**config.mk**
```make
export PLATFORM = asap7
export DESIGN_NAME = dual_issue_ctrl_flat
export DESIGN_NICKNAME = d
export VERILOG_FILES = /design/src/rtl/dual_issue_if.sv /design/src/rtl/dual_issue_ctrl.sv /design/src/flat_wrapper.sv
export SDC_FILE = /design/constraint.sdc
export NUM_CORES = 1
export LEC_CHECK = 0
export ABC_AREA = 0
export BUFFER_PORTS_ARGS = -buffer_cell BUFx2_ASAP7_75t_R
export CELL_PAD_IN_SITES_DETAIL_PLACEMENT = 1
export CELL_PAD_IN_SITES_GLOBAL_PLACEMENT = 1
export CORE_MARGIN = 1
export CORE_UTILIZATION = 42
export CORNER = TC
export DETAILED_ROUTE_END_ITERATION = 8
export GPL_TIMING_DRIVEN = 0
export PLACE_DENSITY_LB_ADDON = 0.1
export SLEW_MARGIN = 10
export SYNTH_ARGS = -nofsm -noshare
export SYNTH_HDL_FRONTEND = slang
export SYNTH_SLANG_ARGS = --single-unit
```
**constraint.sdc**
```tcl
# times in ps, capacitances in fF
create_clock -name clk -period 490 [get_ports clk]
set_clock_uncertainty 5 [all_clocks]
set_input_delay 73.5 -clock clk [delete_from_list [all_inputs] [get_ports clk]]
set_output_delay 73.5 -clock clk [all_outputs]
set_load 2 [all_outputs]
```
**src/rtl/dual_issue_if.sv**
```systemverilog
// Bundle between the dual-issue fetch stage and its issue controller: the
// instruction pair, the stall and branch-resolve inputs, and the issue decision.
interface dual_issue_if #(
    parameter int DATA_WIDTH = 32,
    parameter int CNT_WIDTH  = 32
);
    logic [DATA_WIDTH-1:0] InstrA;
    logic [DATA_WIDTH-1:0] InstrB;
    logic                  stall_ext;
    logic                  br_resolved;
    logic                  IssueA;
    logic                  IssueB;
    logic                  PCSrc;
    logic                  IncrSrc;
    logic [CNT_WIDTH-1:0]  dual_cnt;
    logic [CNT_WIDTH-1:0]  single_cnt;

    modport master (
        output InstrA, InstrB, stall_ext, br_resolved,
        input  IssueA, IssueB, PCSrc, IncrSrc, dual_cnt, single_cnt
    );

    modport slave (
        input  InstrA, InstrB, stall_ext, br_resolved,
        output IssueA, IssueB, PCSrc, IncrSrc, dual_cnt, single_cnt
    );
endinterface

```
**src/rtl/dual_issue_ctrl.sv**
```systemverilog
// Dual-issue controller: decides per cycle whether to issue both, only A, or neither,
// using a load-latency scoreboard and a branch-wait state machine.
module dual_issue_ctrl #(
    parameter int DATA_WIDTH = 32,
    parameter int LOAD_LAT   = 3,
    parameter int CNT_WIDTH  = 32
) (
    input  logic         clk,
    input  logic         rst,
    dual_issue_if.slave  bus
);
    localparam int SBW = (LOAD_LAT < 1) ? 1 : $clog2(LOAD_LAT + 1);
    // Counter holds the cycles still blocked after the issue cycle, so a dependent
    // instruction issues exactly LOAD_LAT cycles after the load.
    localparam logic [SBW-1:0] SB_SET = SBW'(LOAD_LAT - 1);

    localparam logic [6:0] OPC_OP     = 7'b0110011;
    localparam logic [6:0] OPC_OPIMM  = 7'b0010011;
    localparam logic [6:0] OPC_LOAD   = 7'b0000011;
    localparam logic [6:0] OPC_STORE  = 7'b0100011;
    localparam logic [6:0] OPC_LUI    = 7'b0110111;
    localparam logic [6:0] OPC_AUIPC  = 7'b0010111;
    localparam logic [6:0] OPC_JAL    = 7'b1101111;
    localparam logic [6:0] OPC_JALR   = 7'b1100111;
    localparam logic [6:0] OPC_BRANCH = 7'b1100011;

    localparam logic [0:0] RUN     = 1'b0;
    localparam logic [0:0] WAIT_BR = 1'b1;

    function automatic logic writes_rd(input logic [6:0] op);
        case (op)
            OPC_OP, OPC_OPIMM, OPC_LOAD, OPC_LUI,
            OPC_AUIPC, OPC_JAL, OPC_JALR: writes_rd = 1'b1;
            default:                      writes_rd = 1'b0;
        endcase
    endfunction

    function automatic logic reads_rs1(input logic [6:0] op);
        case (op)
            OPC_LUI, OPC_AUIPC, OPC_JAL: reads_rs1 = 1'b0;
            default:                     reads_rs1 = 1'b1;
        endcase
    endfunction

    function automatic logic reads_rs2(input logic [6:0] op);
        case (op)
            OPC_OP, OPC_STORE, OPC_BRANCH: reads_rs2 = 1'b1;
            default:                       reads_rs2 = 1'b0;
        endcase
    endfunction

    function automatic logic is_cf(input logic [6:0] op);
        is_cf = (op == OPC_BRANCH) || (op == OPC_JAL) || (op == OPC_JALR);
    endfunction

    function automatic logic is_mem(input logic [6:0] op);
        is_mem = (op == OPC_LOAD) || (op == OPC_STORE);
    endfunction

    logic [0:0]           state_q, state_d;
    logic [SBW-1:0]       sb_q [1:31];
    logic [SBW-1:0]       sb_d [1:31];
    logic [CNT_WIDTH-1:0] dual_q, dual_d, single_q, single_d;

    logic [6:0] op_a_s, op_b_s;
    logic [4:0] rd_a_s, rs1_a_s, rs2_a_s, rd_b_s, rs1_b_s, rs2_b_s;
    logic       wa_s, wb_s, hazard_a_s, hazard_b_s, pair_ok_s;
    logic       issue_a_s, issue_b_s, ld_a_s, ld_b_s;
    logic [31:0] busy_s;

    assign op_a_s  = bus.InstrA[6:0];
    assign rd_a_s  = bus.InstrA[11:7];
    assign rs1_a_s = bus.InstrA[19:15];
    assign rs2_a_s = bus.InstrA[24:20];
    assign op_b_s  = bus.InstrB[6:0];
    assign rd_b_s  = bus.InstrB[11:7];
    assign rs1_b_s = bus.InstrB[19:15];
    assign rs2_b_s = bus.InstrB[24:20];

    assign wa_s = writes_rd(op_a_s) && (rd_a_s != 5'd0);
    assign wb_s = writes_rd(op_b_s) && (rd_b_s != 5'd0);

    // Busy vector from the pre-issue scoreboard; x0 is never busy.
    always_comb begin
        busy_s    = 32'd0;
        busy_s[0] = 1'b0;
        for (int i = 1; i < 32; i++) begin
            busy_s[i] = (sb_q[i] != '0);
        end
    end

    assign hazard_a_s = (reads_rs1(op_a_s) && busy_s[rs1_a_s]) ||
                        (reads_rs2(op_a_s) && busy_s[rs2_a_s]) ||
                        (wa_s && busy_s[rd_a_s]);
    assign hazard_b_s = (reads_rs1(op_b_s) && busy_s[rs1_b_s]) ||
                        (reads_rs2(op_b_s) && busy_s[rs2_b_s]) ||
                        (wb_s && busy_s[rd_b_s]);

    assign pair_ok_s = !is_cf(op_a_s) &&
                       !(is_mem(op_a_s) && is_mem(op_b_s)) &&
                       !(wa_s && reads_rs1(op_b_s) && (rs1_b_s == rd_a_s)) &&
                       !(wa_s && reads_rs2(op_b_s) && (rs2_b_s == rd_a_s)) &&
                       !(wa_s && wb_s && (rd_b_s == rd_a_s));

    assign issue_a_s = (state_q == RUN) && !bus.stall_ext && !rst && !hazard_a_s;
    assign issue_b_s = issue_a_s && pair_ok_s && !hazard_b_s;
    assign ld_a_s    = issue_a_s && (op_a_s == OPC_LOAD) && (rd_a_s != 5'd0);
    assign ld_b_s    = issue_b_s && (op_b_s == OPC_LOAD) && (rd_b_s != 5'd0);

    assign bus.IssueA     = issue_a_s;
    assign bus.IssueB     = issue_b_s;
    assign bus.PCSrc      = !issue_a_s;
    assign bus.IncrSrc    = issue_b_s;
    assign bus.dual_cnt   = dual_q;
    assign bus.single_cnt = single_q;

    // Scoreboard next state: a new load sets its rd, everything else counts down.
    always_comb begin
        for (int i = 1; i < 32; i++) begin
            sb_d[i] = sb_q[i];
            if ((ld_a_s && (rd_a_s == 5'(i))) || (ld_b_s && (rd_b_s == 5'(i)))) begin
                sb_d[i] = SB_SET;
            end else if (sb_q[i] != '0) begin
                sb_d[i] = sb_q[i] - SBW'(1);
            end else begin
                sb_d[i] = sb_q[i];
            end
        end
    end

    // Branch-wait FSM and performance counter next state.
    always_comb begin
        state_d  = state_q;
        dual_d   = dual_q;
        single_d = single_q;
        case (state_q)
            RUN: begin
                if ((issue_a_s && is_cf(op_a_s)) || (issue_b_s && is_cf(op_b_s))) begin
                    state_d = WAIT_BR;
                end else begin
                    state_d = RUN;
                end
            end
            WAIT_BR: begin
                if (bus.br_resolved) begin
                    state_d = RUN;
                end else begin
                    state_d = WAIT_BR;
                end
            end
            default: state_d = RUN;
        endcase
        if (issue_a_s && issue_b_s) begin
            dual_d = dual_q + CNT_WIDTH'(1);
        end else if (issue_a_s) begin
            single_d = single_q + CNT_WIDTH'(1);
        end else begin
            dual_d = dual_q;
        end
    end

    // State registers with synchronous reset discarding all tracking.
    always_ff @(posedge clk) begin
        if (rst) begin
            state_q  <= RUN;
            dual_q   <= '0;
            single_q <= '0;
            for (int i = 1; i < 32; i++) begin
                sb_q[i] <= '0;
            end
        end else begin
            state_q  <= state_d;
            dual_q   <= dual_d;
            single_q <= single_d;
            for (int i = 1; i < 32; i++) begin
                sb_q[i] <= sb_d[i];
            end
        end
    end
endmodule

```
**src/flat_wrapper.sv**
```systemverilog
// flat-port wrapper written by rule: the top's interface ports become plain ports
module dual_issue_ctrl_flat 
#(
    parameter int DATA_WIDTH = 32,
    parameter int LOAD_LAT   = 3,
    parameter int CNT_WIDTH  = 32
)
  (clk, rst, bus_InstrA, bus_InstrB, bus_stall_ext, bus_br_resolved, bus_IssueA, bus_IssueB, bus_PCSrc, bus_IncrSrc, bus_dual_cnt, bus_single_cnt);
  dual_issue_if #(.DATA_WIDTH(DATA_WIDTH), .CNT_WIDTH(CNT_WIDTH)) bus_i ();
  input  logic clk;
  input  logic rst;
  input wire logic [$bits(bus_i.InstrA)-1:0] bus_InstrA;
  input wire logic [$bits(bus_i.InstrB)-1:0] bus_InstrB;
  input wire logic [$bits(bus_i.stall_ext)-1:0] bus_stall_ext;
  input wire logic [$bits(bus_i.br_resolved)-1:0] bus_br_resolved;
  output wire logic [$bits(bus_i.IssueA)-1:0] bus_IssueA;
  output wire logic [$bits(bus_i.IssueB)-1:0] bus_IssueB;
  output wire logic [$bits(bus_i.PCSrc)-1:0] bus_PCSrc;
  output wire logic [$bits(bus_i.IncrSrc)-1:0] bus_IncrSrc;
  output wire logic [$bits(bus_i.dual_cnt)-1:0] bus_dual_cnt;
  output wire logic [$bits(bus_i.single_cnt)-1:0] bus_single_cnt;
  assign bus_i.InstrA = bus_InstrA;
  assign bus_i.InstrB = bus_InstrB;
  assign bus_i.stall_ext = bus_stall_ext;
  assign bus_i.br_resolved = bus_br_resolved;
  assign bus_IssueA = bus_i.IssueA;
  assign bus_IssueB = bus_i.IssueB;
  assign bus_PCSrc = bus_i.PCSrc;
  assign bus_IncrSrc = bus_i.IncrSrc;
  assign bus_dual_cnt = bus_i.dual_cnt;
  assign bus_single_cnt = bus_i.single_cnt;
  dual_issue_ctrl #(.DATA_WIDTH(DATA_WIDTH), .LOAD_LAT(LOAD_LAT), .CNT_WIDTH(CNT_WIDTH)) u_core (.clk(clk), .rst(rst), .bus(bus_i));
endmodule
```
==> flow_summary.yaml, run 1 <==
setup_path:
  worstPathArrival_ps: 443
  slowest_stage: "DFFHQNx1"
  crit_required_ps: 412
  worst_setup_path_start_kind: "flip-flop"
  path_class: "reg -> out"
  path_buf_inv: 6
  reg2reg_to: "u_core.sb_q[0][27]"
  cp_max_fo: 8
  crit_chain: "BUFx2, AND3x1, AOI21x1, AO21x1, OA211x2, OA22x2, OR4x1, BUFx6f, INVx5, NAND2x2, INVx3, BUFx6f, BUFx6f"
  max_stage_delay_ps: 52
  crit_family: "buffers and inverters"
  cp_common_cell: "BUFx6f"
  cp-end-kind: "primary output"
  rr_worst_depth: 14
  regToRegSetupSlack_ps: 6
  worstReg2RegStart: "u_core.sb_q[0][19]"
synth:
  syn-num-nets: 1186
  async_flop_share: 0
  ys_seq_area_frac: 0.276
  syn_avg_cell_area_um2: 0.120
  synthCells: 1118
  synth_warnings: 2
  ys_types: 41
  ys.flop_type: "DFFHQNx1"
  synth-seq-cells: 127
  synth_area_um2: 134
sta:
  max-slew-margin-rel: 0.715
  final_hold_viol_count: 0
  rsz0062_at_grt: "yes"
  tightestPinTransition_ps: 91.3
  setup_ws_ps: -31.0
  finalMaxSlewViolations: 0
  fin_crit_sh: 1.06
  max_freq_ghz: 1.92
  setup_violations: 4
  fin_crit_ps: 521
  fin_setup_tns_ps: -98.8
clock_network:
  cts_tree: "done"
  cts_root_buf: "BUFx4"
  htree_levels: 4
  clk_pin_slew_worst_paths_ps: 15
  clock_path_buffers: 2
  cts.sinks: 127
  postCtsHoldBufs: 0
  insertion_delay_ps: 89
  numCtsBuffers: 17
grt:
  gr-total-overflow: 0
  grt_max_degree: 17
  grt_pass1_wl_mm: 6.26
  grt.total_usage: 0.133
  first_global_vias: 10700
placement:
  globalplace.congestion: 0.617
  io_buffer_count: 104
  hpwl_mm: 3.16
  place_area_um2: 146
die:
  initial_utilization: 0.429
  ios: 136
  core_region_area_um2: 313
  rows: 65
  die_x_um: 19.9
  fp.dieH_um: 19.9
  dieArea_um2: 395
pwr:
  power_leakage_nw: 156
  power.density_nw_per_um2: 5230
  peakVddDrop_mv: 3.03
detailed_routing:
  viasPerCell: 8.22
  m2Wirelength_mm: 1.68
  drc: 0
  dr_wl_m3_mm: 2.15
  vias: 11800
  wl_m4_um: 417
  first_pass_iters: 4
  wl_mm: 4.39
  ant_nets: 0
  drt_iter0_markers: 346
  routedWlPerCell_um: 3.06
finish:
  drive_above_1_share: 0.362
  area_delta_synth_final_pct: 19.0
  nNetsFinal: 1360
  fill_cells: 2212
  num_antenna_cells: 0
  fin_area_um2: 160
hold_path:
  min_path_type: "in -> reg"
  hold_end: "u_core.state_q"
  hold_path_depth: 3
  hp-start: "bus_br_resolved"
status:
  status: "finished, violations left"
  violations: "setup timing"
run:
  maxCapViolations: 0
## metrics by stage
stage	utilization	hold slack, ps	std cells	worst slack [ps]	total power, mW
2_1_floorplan	-	49.2	1118	-2.39	0.400
3_5_place_dp	0.465	52.9	1352	-84.1	0.425
5_1_grt	0.510	9.04	1434	-44.8	0.851
4_1_cts	0.503	12.0	1421	-42.7	0.832
6_report	0.510	15.6	1434	-31.0	0.834
3_3_place_gp	0.465	52.1	1352	-83.9	0.425
## cell type report
class | count | area [um2] | area share
Buffer | 73 | 6.40 | 0.0401
Clock buffer | 29 | 6.40 | 0.0401
Sequential cell | 127 | 37.2 | 0.233
Multi-Input combinational cell | 765 | 85.8 | 0.538
Clock inverter | 2 | 0.175 | 0.00110
Tap cell | 130 | 3.79 | 0.0238
Timing Repair Buffer | 156 | 13.0 | 0.0813
Inverter | 152 | 6.75 | 0.0423
## kinds of logic after synthesis
logic type      synth area share
compound gates             0.266
xor+xnor                  0.0409
flops                      0.276
buf+inv                   0.0911
simple gates               0.326
## worst register-to-register path: stages, from the launching register on
cell and delay [ps]:
DFFHQNx2 73, AND3x1 34, AOI211x1 12, OR3x1 32
OA211x2 35, OA22x2 32, OR4x1 43, BUFx6f 22
BUFx6f 18, BUFx12f 17, BUFx4f 26, OR4x1 39
BUFx2 33, OAI22x1 22, AO22x1 27
## repair_timing
item / in CTS / in global routing
setup endpoints to repair: 40 / 33
pin swaps: 11 / 17
setup buffers: 38 / 15
cloned: 0 / 1
resized for setup: 53 / 32
## worst max-delay path by stage
stage / cells past startpoint / endpoint / slack [ps] / start
finish: 13 / bus_IssueB / -31 / u_core.sb_q[0][27]
global route: 13 / bus_IssueB / -45 / u_core.sb_q[0][47]
CTS: 13 / bus_IssueB / -43 / u_core.sb_q[0][47]
detailed placement: 13 / bus_IssueB / -84 / bus_InstrB[8]
global placement: 13 / bus_IssueB / -84 / bus_InstrB[8]
floorplan: 13 / bus_IssueB / -2 / bus_InstrA[20]
## report_power, final
| part | internal, mW | switching (mW) |
|---|---|---|
| Clock | 0.276 | 0.134 |
| Sequential | 0.309 | 0.000226 |
| Combinational | 0.0492 | 0.0666 |
| Total | 0.634 | 0.200 |
## synth_stat cells, drive strengths merged, types with 11 or more instances
| cell | instances | area (um2) |
|---|---|---|
| OAI21 | 57 | 6.65 |
| AOI211 | 44 | 7.70 |
| OR5 | 17 | 1.98 |
| OR3 | 88 | 7.71 |
| NAND3 | 22 | 3.53 |
| AND2 | 55 | 4.81 |
| AOI21 | 11 | 1.28 |
| DFFHQN | 127 | 37.0 |
| OR2 | 17 | 1.49 |
| NOR2 | 32 | 2.80 |
| OR4 | 37 | 3.78 |
| OA21 | 23 | 2.35 |
| INV | 152 | 6.71 |
| AND4 | 14 | 1.43 |
| AO21 | 49 | 4.29 |
| XNOR2 | 24 | 3.88 |
| AND3 | 133 | 11.6 |
| BUF | 74 | 5.51 |
| NAND2 | 37 | 3.24 |
| OA211 | 32 | 3.73 |
## registers in the layout, summed over array words and instances, names as in the netlist
register	flops
u_core.bus.dual_cnt	32
u_core.bus.single_cnt	32
u_core.sb_q	62
u_core.state_q	1
## per-layer routing
metal,GRT usage,share of wire
M5,0.0329,0.031
M6,0,0
M4,0.0337,0.095
M7,0,0
M2,0.309,0.38
M3,0.270,0.49
## layout by cell type, fill, tap and decap left out, types with 5 or more instances in the layout
cell type,n
AND2x2,50
AND4x1,13
NOR2x1,32
AOI211x1,44
AO21x1,49
BUFx4f,7
OR4x1,36
XNOR2x2,22
OR3x1,87
DFFHQNx2,13
OAI21x1,57
BUFx3,54
OR5x1,17
DFFHQNx1,114
NAND2x1,29
NAND2x2,8
AOI221x1,9
XOR2x2,10
AO221x1,10
OA21x2,23
BUFx2,152
BUFx6f,17
AND3x1,132
OR2x2,17
AND5x1,6
OA31x2,8
BUFx10,21
INVx1,149
AO31x2,6
AND2x4,5
OA211x2,32
NAND3x1,22
AOI21x1,11
Power figures use the tool's default switching activity.
==> inputs of run 2 (changes only) <==
==> constraint.sdc (replaced) <==
# times in ps, capacitances in fF
create_clock -name clk -period 490 [get_ports clk]
set_clock_uncertainty 5 [all_clocks]
set_input_delay 73.5 -clock clk [delete_from_list [all_inputs] [get_ports clk]]
set_output_delay 73.5 -clock clk [all_outputs]
set_load 5 [all_outputs]
==> run 2 against run 1 <==
  * The flow still finishes with violations (setup timing)
  * Cell count rose by 0.21%
  * Cell area fell by 0.14%
  * Non-clock buffer count rose by 2
  * Routed wire length fell by 1.3%
  * Critical path depth fell by 1
  * Largest power group unchanged
==> flow_summary.yaml, run 2 (synthesis results as in run 1) <==
finish:
  area_delta_synth_final_pct: 18.8
  largest_register: "u_core.sb_q"
  num_antenna_cells: 0
  drive_above_1_share: 0.362
  fill_cells: 2237
  instances_no_fill: 1437
  layout_common_cells: "BUFx2, INVx1, AND3x1"
  layout_commonest_cell: "BUFx2"
  utilization: 0.509
  nNetsFinal: 1362
  fin_area_um2: 159
  largest_reg_flops: 62
detailed_routing:
  vias: 11700
  viasPerCell: 8.16
  first_pass_iters: 4
  drc: 0
  drt_iter0_markers: 209
  ant_nets: 0
  routedWlPerCell_um: 3.01
  wl_mm: 4.33
clock_network:
  clock_path_buffers: 2
  htree_levels: 4
  numCtsBuffers: 17
  insertion_delay_ps: 90
  cts.sinks: 127
  clk_pin_slew_worst_paths_ps: 17
  cts_root_buf: "BUFx4"
  cts_tree: "done"
setup_path:
  crit_family: "simple AND/OR/NAND/NOR gates"
  cp_max_fo: 6
  regToRegSetupSlack_ps: 8
  crit_chain: "NAND2x2, AND3x1, OR4x1, AO32x1, OA22x2, OR4x1, BUFx6f, INVx6, NAND2x2, INVx3, BUFx6f, BUFx12f"
  path_class: "reg -> out"
  worst_setup_path_start_kind: "flip-flop"
  slowest_stage: "DFFHQNx1"
  crit_required_ps: 412
  path_buf_inv: 5
  cp-end-kind: "primary output"
  worstPathArrival_ps: 453
  max_stage_delay_ps: 67
pwr:
  finalPower_uw: 818
  power_leakage_nw: 155
  peakVddDrop_mv: 2.73
  power.density_nw_per_um2: 5140
sta:
  max_freq_ghz: 1.88
  holdWs_ps: 15.5
  max-slew-margin-rel: 0.721
  final_hold_viol_count: 0
  rsz0062_at_grt: "yes"
  fin_crit_ps: 531
  fin_crit_sh: 1.08
  tightestPinTransition_ps: 89.3
  setup_ws_ps: -41.2
  finalMaxSlewViolations: 0
  setup_violations: 4
  fin_setup_tns_ps: -129
die:
  core_region_area_um2: 313
  fp.dieH_um: 19.9
  die_x_um: 19.9
  dieArea_um2: 395
  ios: 136
  initial_utilization: 0.429
  rows: 65
grt:
  gr-total-overflow: 0
  grt_pass1_wl_mm: 6.21
  first_global_vias: 10600
  grt_max_degree: 17
  grt.total_usage: 0.132
run:
  maxCapViolations: 0
placement:
  pre_cts_ws_ps: -73.3
  hpwl_mm: 3.14
  place_area_um2: 146
  dp.cells: 1352
  io_buffer_count: 104
  globalplace.congestion: 0.602
status:
  status: "finished, violations left"
  violations: "setup timing"
hold_path:
  min_path_type: "in -> reg"
[run 2: cell type report]
type                            count  area [um2]  area share
Multi-Input combinational cell    765        85.4       0.536
Clock buffer                       23        5.39      0.0339
Timing Repair Buffer              158        13.0      0.0817
Clock inverter                      9        1.36     0.00851
Tap cell                          130        3.79      0.0238
Sequential cell                   127        37.2       0.234
Inverter                          152        6.77      0.0425
Buffer                             73        6.28      0.0395
[run 2: report_power, final]
group	total, mW	switching, mW	leakage (nW)	internal, mW
sequential	0.308	0.000221	28.5	0.308
combinational	0.115	0.0664	117	0.0481
clock	0.395	0.149	9.43	0.246
[run 2: per-layer routing]
metal / GRT usage / vias to the layer above / wire (um)
M1: - / 4332 / -
M5: 0.0249 / 0 / 96
M4: 0.0355 / 92 / 412
M6: 0 / 0 / 0
M7: 0 / - / 0
M2: 0.303 / 6597 / 1660
M3: 0.274 / 702 / 2160
[run 2: what timing repair did]
item                       in CTS  in global routing
hold buffers                    0                  0
pin swaps                      12                 13
gates cloned                    1                  0
setup endpoints to repair      26                 40
resized for setup              68                  6
setup buffers                  39                 15
[run 2: path summary, 6_finish.rpt]
path / from / endpoint / depth (start not counted)
setup / recovery: u_core.sb_q[0][40] / bus_IssueB / 12
hold / removal: bus_br_resolved / u_core.state_q / 3
setup reg to reg: u_core.sb_q[0][40] / u_core.bus.single_cnt[20] / 14
hold reg to reg: u_core.bus.single_cnt[30] / u_core.bus.single_cnt[30] / 1
[run 2: worst min-delay path, delay by kind of cell]
family	cells	cell delay (ps)
compound gates	1	22
buf+inv	1	14
simple gates	1	9
